## src/rtl/mc_path_collector_pkg.sv

```systemverilog
// Shared types and default widths for the Monte Carlo path collector.
package mc_path_collector_pkg;

    localparam int LOG_T          = 9;
    localparam int ACC_W_DEF      = 18 + LOG_T;
    localparam int LOG_NPATHS_DEF = 10;
    localparam int SUM_W_DEF      = ACC_W_DEF + LOG_NPATHS_DEF;
    localparam int CNT_W_DEF      = LOG_NPATHS_DEF + 1;

    typedef enum logic [2:0] {
        IDLE   = 3'd0,
        START  = 3'd1,
        WAIT   = 3'd2,
        ACCUM  = 3'd3,
        RESULT = 3'd4
    } state_t;

endpackage

```

## src/rtl/mc_stats_update.sv

```systemverilog
// Registered batch statistics: running sum, min, max and below-threshold count.
module mc_stats_update #(
    parameter int ACC_W = 27,
    parameter int SUM_W = 37,
    parameter int CNT_W = 11
) (
    input  logic             CLK,
    input  logic             iRSTn,
    input  logic             iClear,
    input  logic             iLoad,
    input  logic [ACC_W-1:0] iValue,
    input  logic [ACC_W-1:0] iThreshold,
    output logic [SUM_W-1:0] oSum,
    output logic [ACC_W-1:0] oMin,
    output logic [ACC_W-1:0] oMax,
    output logic [CNT_W-1:0] oBelow
);

    // Clear and reset share the same seed values so min/max start neutral.
    always_ff @(posedge CLK) begin
        if (!iRSTn || iClear) begin
            oSum   <= '0;
            oMin   <= '1;
            oMax   <= '0;
            oBelow <= '0;
        end else if (iLoad) begin
            oSum <= oSum + SUM_W'(iValue);
            if (iValue < oMin)
                oMin <= iValue;
            if (iValue > oMax)
                oMax <= iValue;
            if (iValue < iThreshold)
                oBelow <= oBelow + CNT_W'(1);
        end
    end

endmodule

```

## src/rtl/mc_path_collector.sv

```systemverilog
// Sequences a batch of paths through one Monte Carlo core and hands the
// batch statistics to the readout over a valid/ready handshake.
module mc_path_collector
    import mc_path_collector_pkg::*;
#(
    parameter int ACC_W      = ACC_W_DEF,
    parameter int NPATHS     = 1024,
    parameter int LOG_NPATHS = 10,
    parameter int TIMEOUT    = 2048
) (
    input  logic                       CLK,
    input  logic                       iRSTn,
    input  logic                       iRun,
    input  logic [ACC_W-1:0]           iThreshold,
    input  logic [ACC_W-1:0]           iCoreAcc,
    input  logic                       iCoreDone,
    output logic                       oCoreStart,
    output logic [ACC_W+LOG_NPATHS-1:0] oSum,
    output logic [ACC_W-1:0]           oMin,
    output logic [ACC_W-1:0]           oMax,
    output logic [LOG_NPATHS:0]        oBelow,
    output logic                       oError,
    output logic                       oValid,
    input  logic                       iReady,
    output logic                       oBusy
);

    localparam int SUM_W = ACC_W + LOG_NPATHS;
    localparam int CNT_W = LOG_NPATHS + 1;
    localparam int TO_W  = $clog2(TIMEOUT) + 1;

    state_t                  state, stateNext;
    logic [LOG_NPATHS-1:0]   pathCnt;
    logic [TO_W-1:0]         toCnt;
    logic [TO_W-1:0]         toNext;
    logic                    toExpire;
    logic                    lastPath;
    logic                    errorReg;
    logic                    statsClear;
    logic                    statsLoad;
    logic [ACC_W-1:0]        thresholdReg;
    logic [ACC_W-1:0]        coreAccP1;

    assign toNext   = toCnt + TO_W'(1);
    assign toExpire = (toNext == TO_W'(TIMEOUT - 1));
    assign lastPath = (pathCnt == LOG_NPATHS'(NPATHS - 1));

    always_ff @(posedge CLK) begin
        if (!iRSTn)
            state <= IDLE;
        else
            state <= stateNext;
    end

    always_comb begin
        stateNext  = state;
        statsClear = 1'b0;
        statsLoad  = 1'b0;
        case (state)
            IDLE: begin
                if (iRun) begin
                    stateNext  = START;
                    statsClear = 1'b1;
                end
            end
            START:  stateNext = WAIT;
            WAIT: begin
                if (iCoreDone)
                    stateNext = ACCUM;
                else if (toExpire)
                    stateNext = RESULT;
            end
            ACCUM: begin
                statsLoad = 1'b1;
                stateNext = lastPath ? RESULT : START;
            end
            RESULT: begin
                if (iReady)
                    stateNext = IDLE;
            end
            default: stateNext = IDLE;
        endcase
    end

    always_ff @(posedge CLK) begin
        if (!iRSTn) begin
            pathCnt  <= '0;
            toCnt    <= '0;
            errorReg <= 1'b0;
        end else begin
            case (state)
                IDLE: begin
                    if (iRun) begin
                        pathCnt  <= '0;
                        toCnt    <= '0;
                        errorReg <= 1'b0;
                    end
                end
                START: toCnt <= '0;
                WAIT: begin
                    if (!iCoreDone) begin
                        toCnt <= toNext;
                        if (toExpire)
                            errorReg <= 1'b1;
                    end
                end
                ACCUM: begin
                    if (!lastPath)
                        pathCnt <= pathCnt + LOG_NPATHS'(1);
                end
                default: ;
            endcase
        end
    end

    // Capture stage: path sum held for the ACCUM cycle; threshold held per batch.
    always_ff @(posedge CLK) begin
        if (state == IDLE && iRun)
            thresholdReg <= iThreshold;
        if (state == WAIT && iCoreDone)
            coreAccP1 <= iCoreAcc;
    end

    mc_stats_update #(
        .ACC_W (ACC_W),
        .SUM_W (SUM_W),
        .CNT_W (CNT_W)
    ) uStats (
        .CLK        (CLK),
        .iRSTn      (iRSTn),
        .iClear     (statsClear),
        .iLoad      (statsLoad),
        .iValue     (coreAccP1),
        .iThreshold (thresholdReg),
        .oSum       (oSum),
        .oMin       (oMin),
        .oMax       (oMax),
        .oBelow     (oBelow)
    );

    assign oCoreStart = (state == START);
    assign oValid     = (state == RESULT);
    assign oBusy      = (state != IDLE);
    assign oError     = errorReg;

endmodule

```

## config.mk

```make
export PLATFORM = asap7
export DESIGN_NAME = mc_path_collector
export DESIGN_NICKNAME = d
export VERILOG_FILES = /design/src/rtl/mc_path_collector_pkg.sv /design/src/rtl/mc_stats_update.sv /design/src/rtl/mc_path_collector.sv
export SDC_FILE = /design/constraint.sdc
export NUM_CORES = 1
export LEC_CHECK = 0
export BUFFER_PORTS_ARGS = -buffer_cell BUFx3_ASAP7_75t_R
export CORE_MARGIN = 1.2
export CORE_UTILIZATION = 30
export CORNER = TC
export CTS_CLUSTER_SIZE = 20
export DETAILED_ROUTE_END_ITERATION = 12
export SLEW_MARGIN = 20
export SYNTH_ARGS = -nofsm -noshare
export SYNTH_HDL_FRONTEND = slang
export SYNTH_SLANG_ARGS = --single-unit
```

## constraint.sdc

```tcl
# times in ps, capacitances in fF
create_clock -name CLK -period 1255 [get_ports CLK]
set_clock_uncertainty 20 [all_clocks]
set_input_delay 62.75 -clock CLK [delete_from_list [all_inputs] [get_ports CLK]]
set_output_delay 62.75 -clock CLK [all_outputs]
set_load 0.5 [all_outputs]
```

## asap7_excerpts/config.mk

```make
# Excerpt of asap7/config.mk
# A value set with ?= is a default, which the design's own settings replace.
export DONT_USE_CELLS          = *x1p*_ASAP7* *xp*_ASAP7*
export DONT_USE_CELLS          += SDF* ICG*
export PLACE_DENSITY ?= 0.60
export MIN_ROUTING_LAYER       ?= M2
export MIN_CLK_ROUTING_LAYER   ?= M4
export MAX_ROUTING_LAYER       ?= M7
```

## asap7_excerpts/tech.lef

```lef
# Excerpt of asap7/lef/asap7_tech_1x_201209.lef
LAYER M1
  TYPE ROUTING ;
  DIRECTION VERTICAL ;
  PITCH 0.036 ;
  WIDTH 0.018 ;
END M1
LAYER M2
  TYPE ROUTING ;
  DIRECTION HORIZONTAL ;
  WIDTH 0.018 ;
  PITCH 0.045 0.036 ;
END M2
LAYER M3
  TYPE ROUTING ;
  DIRECTION VERTICAL ;
  PITCH 0.036 ;
  WIDTH 0.018 ;
END M3
LAYER M4
  TYPE ROUTING ;
  DIRECTION HORIZONTAL ;
  PITCH 0.048 ;
  WIDTH 0.024 ;
END M4
LAYER M5
  TYPE ROUTING ;
  DIRECTION VERTICAL ;
  PITCH 0.048 ;
  WIDTH 0.024 ;
END M5
LAYER M6
  TYPE ROUTING ;
  DIRECTION HORIZONTAL ;
  PITCH 0.064 ;
  WIDTH 0.032 ;
END M6
LAYER M7
  TYPE ROUTING ;
  DIRECTION VERTICAL ;
  PITCH 0.064 ;
  WIDTH 0.032 ;
  TYPE ROUTING ;
  DIRECTION VERTICAL ;
END M7
# Excerpt of asap7/lef/asap7sc7p5t_28_R_1x_220121a.lef
SITE asap7sc7p5t
  CLASS CORE ;
  SIZE 0.054 BY 0.270 ;
END asap7sc7p5t
```

## asap7_excerpts/setRC.tcl

```tcl
# Excerpt of asap7/setRC.tcl
# kohm/um and fF/um, for estimates until the routed wires are extracted.
set_layer_rc -layer M2 -resistance 4.62311E-02 -capacitance 1.84542E-01
set_layer_rc -layer M3 -resistance 3.63251E-02 -capacitance 1.53955E-01
set_layer_rc -layer M4 -resistance 2.03083E-02 -capacitance 1.89434E-01
set_layer_rc -layer M5 -resistance 1.93005E-02 -capacitance 1.71593E-01
set_layer_rc -layer M6 -resistance 1.18619E-02 -capacitance 1.76146E-01
set_layer_rc -layer M7 -resistance 1.25311E-02 -capacitance 1.47030E-01
set_wire_rc -signal -resistance 3.23151E-02 -capacitance 1.73323E-01
set_wire_rc -clock -resistance 5.13971E-02 -capacitance 1.44549E-01
```

## asap7_excerpts/cells.lib

```liberty
/* Parts of the Liberty data used for synthesis and timing (excerpt, values as in the source).
   Cells: for some kinds of gate, the type with the most instances after synthesis (run 1). Some
   cells of the worst setup path after synthesis (run 1) are included. Some of that path's arcs have
   their delay table, in full. The other tables are samples, cut to their first index points. All
   files have the units and conditions of the first. Other cells, attributes and tables are omitted.
   */
/* asap7/lib/NLDM/asap7sc7p5t_AO_RVT_TT_nldm_211120.lib.gz */
library (asap7sc7p5t_AO_RVT_TT_nldm_211120) {
  delay_model : table_lookup;
  capacitive_load_unit (1,ff);
  leakage_power_unit : "1pW";
  time_unit : "1ps";
  voltage_unit : "1V";
  nom_temperature : 25;
  nom_voltage : 0.7;
  operating_conditions (PVT_0P7V_25C) {
    process : 1;
    temperature : 25;
    voltage : 0.7;
  }
  lu_table_template (delay_template_7x7_x1) {
    variable_1 : input_net_transition;
    variable_2 : total_output_net_capacitance;
  }
  cell (AO21x1_ASAP7_75t_R) {
    area : 0.08748;
    leakage_power () {
      value : 121.333;
    }
    pin (Y) {
      direction : output;
      function : "(A1 * A2) + (B)";
      timing () {
        related_pin : "A1";
        timing_sense : positive_unate;
        timing_type : combinational;
        cell_rise (delay_template_7x7_x1) {
          index_1 ("5, 10, 20, 40, 80, 160, 320");
          index_2 ("0.72, 1.44, 2.88, 5.76, 11.52, 23.04, 46.08");
          values ( \
            "16.8285, 20.1315, 26.1334, 37.6339, 60.389, 105.778, 196.485", \
            "17.9467, 21.2481, 27.2445, 38.7606, 61.5235, 106.916, 197.625", \
            "20.0007, 23.3056, 29.3142, 40.8346, 63.5969, 109.003, 199.711", \
            "23.2077, 26.5691, 32.6803, 44.2963, 67.0603, 112.454, 203.159", \
            "27.6701, 31.1322, 37.3384, 48.9916, 71.9463, 117.421, 208.067", \
            "33.8529, 37.4959, 43.7867, 55.4541, 78.312, 123.786, 214.718", \
            "41.1991, 45.2158, 51.8244, 63.7068, 86.6787, 131.555, 222.424" \
          );
        }
      }
    }
    pin (A1) {
      direction : input;
      capacitance : 0.556025;
    }
    pin (A2) {
      direction : input;
      capacitance : 0.57002;
    }
    pin (B) {
      direction : input;
      capacitance : 0.570737;
    }
  }
}
/* asap7/lib/NLDM/asap7sc7p5t_INVBUF_RVT_TT_nldm_220122.lib.gz */
library (asap7sc7p5t_INVBUF_RVT_TT_nldm_211120) {
  lu_table_template (delay_template_7x7_x1) {
    variable_1 : input_net_transition;
    variable_2 : total_output_net_capacitance;
  }
  cell (INVx1_ASAP7_75t_R) {
    area : 0.04374;
    leakage_power () {
      value : 51.1588;
    }
    pin (Y) {
      direction : output;
      function : "!A";
      timing () {
        related_pin : "A";
        timing_sense : negative_unate;
        timing_type : combinational;
        cell_rise (delay_template_7x7_x1) {
          index_1 ("5, 10, 20, 40, 80, 160, 320");
          index_2 ("0.72, 1.44, 2.88, 5.76, 11.52, 23.04, 46.08");
          values ( \
            "6.90715, 9.84125, 15.5755, 26.9756, 49.6911, 95.0852, 185.841", \
            "8.69936, 11.6159, 17.3129, 28.738, 51.4415, 96.774, 187.526", \
            "11.5932, 15.2686, 21.1646, 32.4575, 55.0418, 100.506, 191.151", \
            "15.6899, 20.6986, 28.2361, 39.9619, 62.513, 107.798, 198.791", \
            "21.0838, 28.1233, 38.7407, 54.3196, 77.9532, 123.03, 213.516", \
            "28.5652, 38.3047, 53.061, 74.7708, 106.1, 154.007, 243.749", \
            "38.8422, 52.0426, 72.259, 102.852, 146.785, 210.057, 305.864" \
          );
        }
      }
    }
    pin (A) {
      direction : input;
      capacitance : 0.619928;
    }
  }
}
/* asap7/lib/NLDM/asap7sc7p5t_SEQ_RVT_TT_nldm_220123.lib */
library (asap7sc7p5t_SEQ_RVT_TT_nldm_220123) {
  lu_table_template (delay_template_7x7) {
    variable_1 : input_net_transition;
    variable_2 : total_output_net_capacitance;
  }
  power_lut_template (passive_power_template_7x1) {
    variable_1 : input_transition_time;
  }
  cell (DFFHQNx1_ASAP7_75t_R) {
    area : 0.2916;
    leakage_power () {
      value : 229.737;
    }
    pin (QN) {
      direction : output;
      function : "IQN";
      timing () {
        related_pin : "CLK";
        timing_sense : non_unate;
        timing_type : rising_edge;
        cell_fall (delay_template_7x7) {
          index_1 ("5, 10, 20, 40, 80, 160, 320");
          index_2 ("0.72, 1.44, 2.88, 5.76, 11.52, 23.04, 46.08");
          values ( \
            "45.3965, 50.6291, 58.9449, 71.3712, 92.0028, 130.155, 205.035", \
            "47.1353, 52.3665, 60.6831, 73.1098, 93.7363, 131.906, 206.78", \
            "50.4067, 55.6394, 63.9543, 76.3841, 97.0178, 135.181, 210.049", \
            "56.0443, 61.2689, 69.5821, 82.014, 102.663, 140.816, 215.688", \
            "63.7522, 69.0054, 77.3232, 89.7627, 110.403, 148.556, 223.446", \
            "74.2208, 79.4393, 87.7537, 100.194, 120.85, 159.017, 233.905", \
            "88.24, 93.4425, 101.744, 114.199, 134.848, 173.039, 247.907" \
          );
        }
      }
    }
    pin (CLK) {
      direction : input;
      capacitance : 0.474736;
      internal_power () {
        when : "(!D * !QN)";
        fall_power (passive_power_template_7x1) {
          index_1 ("5, 10, 20");
          values ( \
            "0.573837, 0.570405, 0.564506" \
          );
        }
      }
    }
    pin (D) {
      direction : input;
      capacitance : 0.558822;
    }
    ff (IQN,IQNN) {
      clocked_on : "CLK";
      next_state : "!D";
    }
  }
}
/* asap7/lib/NLDM/asap7sc7p5t_SIMPLE_RVT_TT_nldm_211120.lib.gz */
library (asap7sc7p5t_SIMPLE_RVT_TT_nldm_211120) {
  cell (NAND2x1_ASAP7_75t_R) {
    area : 0.08748;
    leakage_power () {
      value : 91.2355;
    }
    pin (Y) {
      direction : output;
      function : "(!A) + (!B)";
    }
    pin (A) {
      direction : input;
      capacitance : 0.990183;
    }
    pin (B) {
      direction : input;
      capacitance : 0.990331;
    }
  }
  cell (OR3x1_ASAP7_75t_R) {
    area : 0.08748;
    leakage_power () {
      value : 98.7865;
    }
    pin (Y) {
      direction : output;
      function : "(A) + (B) + (C)";
    }
    pin (A) {
      direction : input;
      capacitance : 0.591509;
    }
    pin (B) {
      direction : input;
      capacitance : 0.553062;
    }
    pin (C) {
      direction : input;
      capacitance : 0.553348;
    }
  }
}
```

Cells and area after synthesis (run 1), for the excerpt's cell types:

Instances and area
* DFFHQNx1: count 182, area 53.071 um^2
* INVx1: count 162, area 7.086 um^2
* AO21x1: count 153, area 13.384 um^2
* OR3x1: count 81, area 7.086 um^2
* NAND2x1: count 74, area 6.474 um^2
* types not in the excerpt (39): count 714, area 81.196 um^2
* all cells: count 1366, area 168.297 um^2

Cell delays on the worst setup path before layout (run 1):

OpenSTA, ideal clock, no wires.

* path type: register to register
* clock arrival at the launching flip-flop: 0.0 ps

Arc by arc
* DFFHQNx1: timing arc CLK->QN, edges rise->fall, input transition 0.0 ps, fanout 1, output load 0.63 fF, arc delay 43.0 ps
* BUFx3: timing arc A->Y, edges fall->fall, input transition 18.0 ps, fanout 8, output load 4.97 fF, arc delay 26.2 ps
* INVx1: timing arc A->Y, edges fall->rise, input transition 15.8 ps, fanout 5, output load 4.79 fF, arc delay 27.1 ps
* FAx1: timing arc B->CON, edges rise->fall, input transition 44.5 ps, fanout 2, output load 1.79 fF, arc delay 34.3 ps
* MAJx2: timing arc C->Y, edges fall->fall, input transition 40.6 ps, fanout 1, output load 0.96 fF, arc delay 35.8 ps
* MAJx2: timing arc C->Y, edges fall->fall, input transition 10.7 ps, fanout 3, output load 2.23 fF, arc delay 30.9 ps
* OA221x2: timing arc B1->Y, edges fall->fall, input transition 15.0 ps, fanout 5, output load 4.52 fF, arc delay 41.4 ps
* OAI21x1: timing arc A1->Y, edges fall->rise, input transition 23.9 ps, fanout 3, output load 2.39 fF, arc delay 23.0 ps
* AO21x1: timing arc A1->Y, edges rise->rise, input transition 30.5 ps, fanout 3, output load 2.01 fF, arc delay 27.4 ps
* OR2x2: timing arc A->Y, edges rise->rise, input transition 22.1 ps, fanout 5, output load 2.74 fF, arc delay 27.6 ps
* AND5x1: timing arc D->Y, edges rise->rise, input transition 16.6 ps, fanout 1, output load 0.94 fF, arc delay 42.7 ps
* XNOR2x2: timing arc B->Y, edges rise->rise, input transition 18.6 ps, fanout 1, output load 0.53 fF, arc delay 24.3 ps
* AND2x2: timing arc B->Y, edges rise->rise, input transition 9.2 ps, fanout 1, output load 0.56 fF, arc delay 18.6 ps

* arrival: 402.3 ps
* required time: 1217.8 ps
* path slack: 815.6 ps

==> impl_results.md, run 1 <==
- Yosys warns: 1
- Die footprint: slightly below 700 sq um
- Clock sink total: 182
- Hold_buf cts: 108
- Total clock buffers created by CTS: 17
- IO buf count: 164
- Routed wire per std cell: 2.28 microns
- CP top delay family: buffers and inverters
- Cell row count: 87
- I/O pins: 165
- Seq/Total Area, Yosys: 31.5%
- Slew @ Worst Pin: around 250 ps
- Post-CTS Repair Setup Buffers: 0
- Min-Delay Endpoint: thresholdReg[12]$_DFFE_PP_
- Cell area after layout: approximately 200 sq um
- Final Wtd Congestion: 0.567
- CTS tree: built
- WL final: about 4000 microns
- Reg2Reg Setup Slack: 682 ps
- Worst-Skew Late Latency: 85 ps
- Overall Global Routing Usage: 7.10%
- Antenna viol nets, final: 0
- Largest net degree at the start of global routing: just over 80
- P_leak: 190 nW
- PwrDens: 4460 nW/um^2
- Worst path arrival time: 628 ps
- Worst setup SP type: register
- MaxCap Viol Count: 0
- # resized after CTS: 0
- Worst path slowest cell: INVx1
- RSZ-0062 raised after global routing: false
- Die height: 26.1 microns
- Residual DRC count: 0
- #FFs+latches synth: 182
- Worst R2R End: uStats.oMin[0]$_SDFFE_PP1P_
- Count of cell types in the netlist: 44
- Setup_tns: 0 ps
- Share of layout cells above drive strength 1: 41.5%
- Crit path largest cell delay: 136 ps
- Worst slew margin: 23.2%
- Ys async rst share: 0%
- Worst path cell trace: INVx1 > NAND2x1 > MAJx2 > MAJx2 > MAJx2 > NAND2x1 > INVx1 > AO21x1 > AO21x1
- R2R depth: 9
- DR vias: 12662
- Area grow syn2layout: 16.9%
- Commonest non-fill, non-tap cell in the layout: DFFHQNx1
- First-pass GRT wire length: 6070 microns
- Core area: 554 sq um
- Max Clk Rate: ~1700 MHz
- First-pass DRT Iterations: 3
- Status: completed
- HP Class: in -> reg
- Peak supply drop: about 1.5 mV
- DIE WIDTH: 26.1 microns
- Most used cell, CP: MAJx2
- CTS root buffer: BUFx8
- Compound-Gate Fraction of Synth Area: 23.9%
- Maximum clock insertion buffer count: 2
- Dominant synthesized flop cell: DFFHQNx1
- Mapped Cells: 1366
- Post-synthesis xor/xnor area fraction: between 9 and 10%
- Placed Area: between 150 and 200 sq um
- Layout Nets: roughly 1600
- Worst hold start: iThreshold[12]
- Critical path class: reg -> reg
- Final HPWL DP: 3080 microns
- Hold slack: 11.4 ps
- Crit path max fanout: 28
- Netlist area before placement: 168 sq um
- N_diodes: 0
- WP buf/inv: 2
- Post-synthesis simple-gate area fraction: 22.0%
- Worst R2R Start: coreAccP1[23]$_DFFE_PP_
- Via/cell ratio: slightly above 7
- Largest family of logic cells by synthesized area: compound AO/OA/AOI/OAI gates
- Iter 0 DRT Violations: 234
- Vias in the first global route: around 12000
- Tcrit/Tclk final: 45.7%
- Most frequent cells in the layout: DFFHQNx1 (182), BUFx3 (169), INVx1 (162), AO21x1 (153), BUFx2 (110)
- Worst Hold Depth: 4
- Crit path time final: 573 ps
- Syn Nets: approximately 1400
- H-tree depth: 4
- Grt ovf: 0
- Setup Viol. Count Final: 0
- Starting Density: 30.4%
- Syn_area_per_cell: roughly 0.12 sq um
- Reg clk slew, reported paths: 16 ps
- Adder-Cell Fraction of Synth Area: 3.79%
- Required time of the critical path: ~1300 ps
- Final Slew Violations: 0
- Hold Fails Final Rpt: 0
- Critical Path Sink Type: register
-- power by group --
part	switching [mW]	total, mW	internal [mW]
logic	0.174	0.374	0.201
clock network	0.0878	0.188	0.100
registers	0.0766	0.314	0.238
total	0.338	0.877	0.539
-- flip-flops by register name (all words and copies together), names as in the netlist --
name           flops
coreAccP1         27
uStats.oMin       27
oError             1
uStats.oSum       37
pathCnt           10
uStats.oBelow     11
state              3
toCnt             12
uStats.oMax       27
thresholdReg      27
-- cells in the mapped netlist, drive strengths merged (47+ instances only) --
cell type	count	area, sq um
INV	164	7.20
XNOR2	77	12.4
OR3	81	7.09
BUF	95	7.80
NAND2	74	6.47
AND2	55	4.81
OA211	65	7.58
AO21	153	13.4
AND3	49	4.30
DFFHQN	182	53.1
MAJ	47	6.17
NOR2	72	6.30
-- worst register-to-register path, stage by stage (launching register included) --
cell and delay, ps:
DFFHQNx1 81, INVx1 51, NAND2x1 22, MAJx2 33
MAJx2 28, MAJx2 29, NAND2x1 85, INVx1 142
AO21x1 54, AO21x1 22
-- per-layer routing --
layer / global-route usage (%) / wire length (microns) / vias up
M1: - / - / 5034
M2: 16.7 / 1700 / 6888
M3: 13.5 / 1840 / 603
M4: 2.49 / 315 / 137
M5: 2.01 / 148 / 0
M6: 0 / 0 / 0
M7: 0 / 0 / -
-- metrics by stage --
stage	std cells	power, mW	util (%)	setup WS [ps]
2_1_floorplan	1366	0.649	-	816
6_report	1755	0.877	35.5	682
4_1_cts	1754	0.879	35.5	689
3_3_place_gp	1614	0.683	32.5	706
5_1_grt	1755	0.908	35.5	656
3_5_place_dp	1614	0.686	32.5	694
-- final cells by class --
cell class | instances | area [sq um]
fillers | 2530 | 358
well taps | 174 | 5.07
flip-flops and latches | 182 | 53.1
clock inverters | 14 | 3.13
repair buffers | 278 | 22.7
clock buffers | 18 | 5.38
multi-input cells | 925 | 100
inverters | 164 | 7.20
-- cells by family (layout without fill, tap and decap cells) --
logic type,count (synthesis),in the layout
xor gates and xnor gates,103,103
and+or+nand+nor,410,410
AOI/OAI and AO/OA,364,364
DFF,182,182
adders and majority gates,48,48
buffers and inverters,259,474
-- worst max-delay path by stage --
stage | to | from | cells past startpoint
after floorplan | uStats.oSum[30]$_SDFFE_PP0P_ | coreAccP1[1]$_DFFE_PP_ | 12
after global placement | uStats.oMin[1]$_SDFFE_PP1P_ | coreAccP1[23]$_DFFE_PP_ | 9
after detailed placement | uStats.oMin[6]$_SDFFE_PP1P_ | coreAccP1[23]$_DFFE_PP_ | 9
after CTS | uStats.oMin[0]$_SDFFE_PP1P_ | coreAccP1[23]$_DFFE_PP_ | 9
after global routing | uStats.oMin[1]$_SDFFE_PP1P_ | coreAccP1[23]$_DFFE_PP_ | 9
final | uStats.oMin[0]$_SDFFE_PP1P_ | coreAccP1[23]$_DFFE_PP_ | 9
Power figures use the tool's default switching activity.
==> inputs of run 2 (changes only) <==
==> constraint.sdc (replaced) <==
# times in ps, capacitances in fF
create_clock -name CLK -period 530 [get_ports CLK]
set_clock_uncertainty 20 [all_clocks]
set_input_delay 26.5 -clock CLK [delete_from_list [all_inputs] [get_ports CLK]]
set_output_delay 26.5 -clock CLK [all_outputs]
set_load 0.5 [all_outputs]
==> run 2 against run 1 <==
Effect of this change:
- critical path depth is 1 lower
- via count is 6.3% higher
- critical path type unchanged
- register-to-register slack worse by 610 ps
- worst hold slack worse by 4.2 ps
- utilization is 2.0 points higher
- sequential share of layout area is 1.4 points lower
- sequential cell count stayed put
==> impl_results.md, run 2 (synthesis gave the netlist of run 1 again) <==
- Worst path arrival time: 507 ps
- Die footprint: just under 700 sq um
- Final HPWL DP: 3180 microns
- Min-Delay Endpoint: state[0]$_SDFFE_PN0P_
- RSZ-0062 raised after global routing: false
- Critical path class: reg -> reg
- Placed cell count: around 1600
- Worst slew margin: 31.9%
- R2R depth: 8
- Max reg flops: 37
- Reg with most FFs: uStats.oSum
- CTS root buffer: BUFx8
- Worst Hold Depth: 4
- Clock sink total: 182
- Antenna viol nets, final: 0
- Slew @ Worst Pin: 218 ps
- Final Slew Violations: 0
- PwrDens: 10600 nW/um^2
- Worst hold start: iCoreDone
- I/O pins: about 170
- Placed Area: 183 sq um
- M4 usage: 2.51%
- HP Class: in -> reg
- Setup Viol. Count Final: 0
- H-tree depth: 4
- DR vias: 13465
- CTS tree: built
- Grt ovf: 0
- Total clock buffers created by CTS: 17
- P_leak: 203 nW
- Starting Density: 30.4%
- Tcrit/Tclk final: 87.1%
- Largest net degree at the start of global routing: 55
- Maximum clock insertion buffer count: 2
- Commonest non-fill, non-tap cell in the layout: BUFx2
- # resized after CTS: 0
- Worst-Skew Late Latency: 85 ps
- Core area: ~550 sq um
- Worst setup SP type: register
- Overall Global Routing Usage: 7.35%
- Crit path max fanout: 10
- FILL cells: approximately 2600
- Cell area after layout: 208 sq um
- MaxCap Viol Count: 0
- First-pass DRT Iterations: 4
- Area grow syn2layout: 23.5%
- Hold slack: 7.23 ps
- Share of layout cells above drive strength 1: 46.3%
- Post-CTS Repair Setup Buffers: 0
- Status: completed
- Residual DRC count: 0
- Dpl ws: 73.4 ps
- Via/cell ratio: 7.09
- Worst R2R End: uStats.oBelow[10]$_SDFFE_PP0P_
- Die height: 26.1 microns
- Post-Layout Cell Count: 1898
- Vias in the first global route: 12082
- M4 routed WL: 338 microns
- Cell row count: 87
- WL final: 4200 microns
- Routed wire per std cell: 2.21 microns
- Final WS setup: 68.1 ps
- Layout Nets: 1772
- Worst R2R Start: coreAccP1[5]$_DFFE_PP_
- Peak supply drop: 3.33 mV
- Required time of the critical path: 575 ps
- DIE WIDTH: 26.1 microns
- Hold Fails Final Rpt: 0
- Reg clk slew, reported paths: roughly 15 ps
- Setup_tns: 0 ps
- Most frequent cells in the layout: BUFx2 (225), BUFx3 (194), DFFHQNx1 (182), INVx1 (162), AO21x1 (153)
- GRT Max-Usage Layer: M2
- Critical Path Sink Type: register
- M3 WL: 1930 microns
- Reg2Reg Setup Slack: 68 ps
- N_diodes: 0
- Iter 0 DRT Violations: 216
- M2 usage: 17.3%
- Wl on M2: 1770 microns
- IO buf count: around 160
- First-pass GRT wire length: 6280 microns
- M3 global-route usage: roughly 14%
- Final Wtd Congestion: 0.557
- Crit path time final: 462 ps
- Max Clk Rate: 2170 MHz
[run 2: worst max path at each step]
stage                     cells past startpoint                   start                              to
after floorplan                              12  coreAccP1[1]$_DFFE_PP_    uStats.oSum[30]$_SDFFE_PP0P_
after global placement                       11  coreAccP1[1]$_DFFE_PP_    uStats.oSum[30]$_SDFFE_PP0P_
after detailed placement                     11  coreAccP1[0]$_DFFE_PP_    uStats.oSum[30]$_SDFFE_PP0P_
after CTS                                    11  coreAccP1[0]$_DFFE_PP_    uStats.oSum[30]$_SDFFE_PP0P_
after global routing                         11  coreAccP1[0]$_DFFE_PP_    uStats.oSum[30]$_SDFFE_PP0P_
final                                         8  coreAccP1[5]$_DFFE_PP_  uStats.oBelow[10]$_SDFFE_PP0P_
[run 2: power breakdown]
part	switching [mW]	internal [mW]	total, mW
clock	0.201	0.254	0.455
combinational	0.505	0.569	1.07
sequential	0.119	0.563	0.682
total	0.825	1.39	2.21
[run 2: per-stage QoR]
stage	power (mW)	utilization, %
after detailed placement	1.66	33.0
after CTS	2.21	37.5
final	2.21	37.5
after floorplan	1.54	-
after global routing	2.29	37.5
after global placement	1.65	33.0
[run 2: routing by layer]
| layer | vias to the layer above | share of wire, % |
|---|---|---|
| M7 | - | 0 |
| M6 | 0 | 0 |
| M5 | 2 | 3.9 |
| M4 | 153 | 8.0 |
| M3 | 671 | 46 |
| M2 | 7318 | 42 |
| M1 | 5321 | - |
[run 2: final cells by class]
cell class,instances,area (sq um),share of cell area (%)
multi-input cells,925,100,48.2
well taps,174,5.07,2.44
flip-flops and latches,182,53.1,25.5
clock buffers,19,5.86,2.82
repair buffers,422,33.9,16.3
inverters,164,7.20,3.47
clock inverters,12,2.52,1.21
[run 2: worst max-delay path, stage by stage (launching register included)]
cell,delay [ps]
DFFHQNx1,96
XNOR2x2,51
OA211x2,38
OA211x2,39
OA21x2,27
OA31x2,33
OR3x1,63
OR5x1,60
OAI21x1,10
[run 2: timing repair]
item,in CTS,in global routing
endpoints found under the hold margin,75,1
endpoints found under the setup margin,0,0
hold buffers,224,1
==> inputs of run 3 (changes only) <==
--- a/config.mk
+++ b/config.mk
@@ -7,10 +7,11 @@
 export LEC_CHECK = 0
 export BUFFER_PORTS_ARGS = -buffer_cell BUFx3_ASAP7_75t_R
 export CORE_MARGIN = 1.2
-export CORE_UTILIZATION = 30
+export CORE_UTILIZATION = 54
 export CORNER = TC
 export CTS_CLUSTER_SIZE = 20
 export DETAILED_ROUTE_END_ITERATION = 12
+export PLACE_DENSITY_LB_ADDON = 0.25
 export SLEW_MARGIN = 20
 export SYNTH_ARGS = -nofsm -noshare
 export SYNTH_HDL_FRONTEND = slang
==> constraint.sdc (replaced) <==
# times in ps, capacitances in fF
create_clock -name CLK -period 398 [get_ports CLK]
set_clock_uncertainty 20 [all_clocks]
set_input_delay 19.9 -clock CLK [delete_from_list [all_inputs] [get_ports CLK]]
set_output_delay 19.9 -clock CLK [all_outputs]
set_load 0.5 [all_outputs]
==> run 3 against run 2 <==
Effect of this change:
- the flow now finishes with violations (negative setup slack)
- first-iteration DRC count increased by 24%
- die area decreased by 41%
- sequential share of layout area decreased by 1.9 points
- largest power group unchanged
- via count increased by 10%
- worst hold slack got worse by 1.4 ps
- design area increased by 8.1%
==> impl_results.md, run 3 (synthesis gave the netlist of run 1 again) <==
- Die footprint: between 400 and 500 sq um
- Grt ovf: 0
- Worst path arrival time: 484 ps
- FILL cells: 1460
- Worst setup SP type: register
- Via/cell ratio: 7.15
- Final Slew Violations: 0
- MaxCap Viol Count: 0
- Critical path class: reg -> reg
- CP top delay family: compound AO/OA/AOI/OAI gates
- RSZ-0062 raised after global routing: true
- P_leak: 233 nW
- Cell area after layout: 225 sq um
- Most frequent cells in the layout: BUFx3 (349), BUFx2 (283), DFFHQNx1 (181), INVx1 (158), AO21x1 (151)
- Share of layout cells above drive strength 1: 53.5%
- Worst-Skew Late Latency: around 90 ps
- Peak supply drop: 4.73 mV
- First-pass GRT wire length: 6840 microns
- H-tree depth: 4
- Overall Global Routing Usage: 13.1%
- Routed wire per std cell: ~2.1 microns
- Crit path largest cell delay: approximately 64 ps
- Vias in the first global route: 13810
- DIE WIDTH: around 20 microns
- Max Clk Rate: 2350 MHz
- CTS tree: built
- Critical Path Sink Type: register
- Iter 0 DRT Violations: 267
- CTS root buffer: BUFx4
- Placed cell count: 1744
- Tcrit/Tclk final: 107%
- HP Class: in -> reg
- Maximum clock insertion buffer count: 2
- Slew @ Worst Pin: between 100 and 150 ps
- Violated checks: negative setup slack
- Total power: 3.08 mW
- Reg with most FFs: uStats.oSum
- Max reg flops: 37
- Commonest non-fill, non-tap cell in the layout: BUFx3
- Area grow syn2layout: 33.5%
- Die height: 20.1 microns
- Setup_tns: -1275 ps
- N_diodes: 0
- Crit path max fanout: 3
- I/O pins: 165
- Post-Layout Cell Count: 2082
- Final WS setup: -27.5 ps
- Residual DRC count: 0
- WP buf/inv: 2
- Cell row count: 64
- Core area: 304 sq um
- Clock sink total: 182
- Antenna viol nets, final: 0
- First-pass DRT Iterations: 4
- IO buf count: 164
- Worst slew margin: 59.7%
- Placed Area: around 200 sq um
- Largest net degree at the start of global routing: 54
- Total clock buffers created by CTS: 17
- Required time of the critical path: 457 ps
- PwrDens: 13700 nW/um^2
- Dpl ws: -21.0 ps
- Worst path cell trace: XNOR2x2 > OA211x2 > AO221x1 > AO221x1 > OR3x1 > OA31x2 > OR3x1 > BUFx3 > BUFx6f > NOR3x2 > NOR3x1
- Reg clk slew, reported paths: around 19 ps
- Status: finished with violations
- Hold Fails Final Rpt: 0
- Crit path time final: 426 ps
- Layout Nets: 2001
- Setup Viol. Count Final: 69
- Starting Density: between 50% and 60%
- DR vias: 14876
- Final Wtd Congestion: 0.566
- Final HPWL DP: between 3000 and 4000 microns
- Worst path slowest cell: DFFHQNx1
- WL final: 4420 microns
## run 3: changes by cell type in the layout (fill, tap and decap cells not counted), sizes merged
cell,before,now
BUF,441,673
INV,171,172
CKINVDC,5,2
## run 3: layout make-up
type,count,area [sq um],share of cell area [%]
multi-input combinational,925,101,44.9
tap,128,3.73,1.66
inverter,164,7.29,3.25
timing repair buffer,651,54.0,24.0
sequential,182,53.1,23.6
clock buffer,22,4.23,1.88
clock inverter,10,1.46,0.649
## run 3: path summary, 6_finish.rpt
kind,end,cells after the start,startpoint,slack [ps]
worst min-delay path,pathCnt[2]$_SDFFE_PN0P_,6,iRSTn,6
worst min register to register,uStats.oBelow[8]$_SDFFE_PP0P_,1,uStats.oBelow[8]$_SDFFE_PP0P_,37
worst max register to register,uStats.oBelow[9]$_SDFFE_PP0P_,11,coreAccP1[13]$_DFFE_PP_,-28
worst max-delay path,uStats.oBelow[9]$_SDFFE_PP0P_,11,coreAccP1[13]$_DFFE_PP_,-28
## run 3: report_power, final
part           leakage (nW)  switching, mW  total, mW  internal [mW]
Clock                  7.50          0.227      0.460          0.233
Sequential             40.3          0.117      0.863          0.746
Combinational           185          0.797       1.75          0.957
Total                   233           1.14       3.08           1.94
## run 3: per-stage QoR
| step | hold WS (ps) | utilization [%] |
|---|---|---|
| floorplan | 8.10 | - |
| global placement | 23.3 | 64.2 |
| detailed placement | 23.5 | 64.2 |
| CTS | 2.69 | 73.4 |
| global route | 0.573 | 73.8 |
| finish | 5.82 | 73.8 |
## run 3: worst register-to-register path, stage by stage, from the launching register on
cell	delay [ps]
DFFHQNx1	64
XNOR2x2	40
OA211x2	37
AO221x1	31
AO221x1	37
OR3x1	36
OA31x2	30
OR3x1	38
BUFx3	26
BUFx6f	20
NOR3x2	16
NOR3x1	21
## run 3: routing by layer
metal	wire, microns	GRT usage (%)	vias to the layer above
M7	0	0	-
M6	0	0	0
M4	491	3.11	142
M2	1530	28.7	7983
M1	-	-	5777
M5	131	3.03	0
M3	2270	28.2	974
## run 3: what timing repair did
item / in CTS / in global routing
cloned: 2 / 1
setup buffers: 11 / 12
endpoints found under the hold margin: 80 / 0
pin swaps: 36 / 44
gates resized for setup: 9 / 14
hold buffers: 281 / 0
endpoints found under the setup margin: 77 / 80
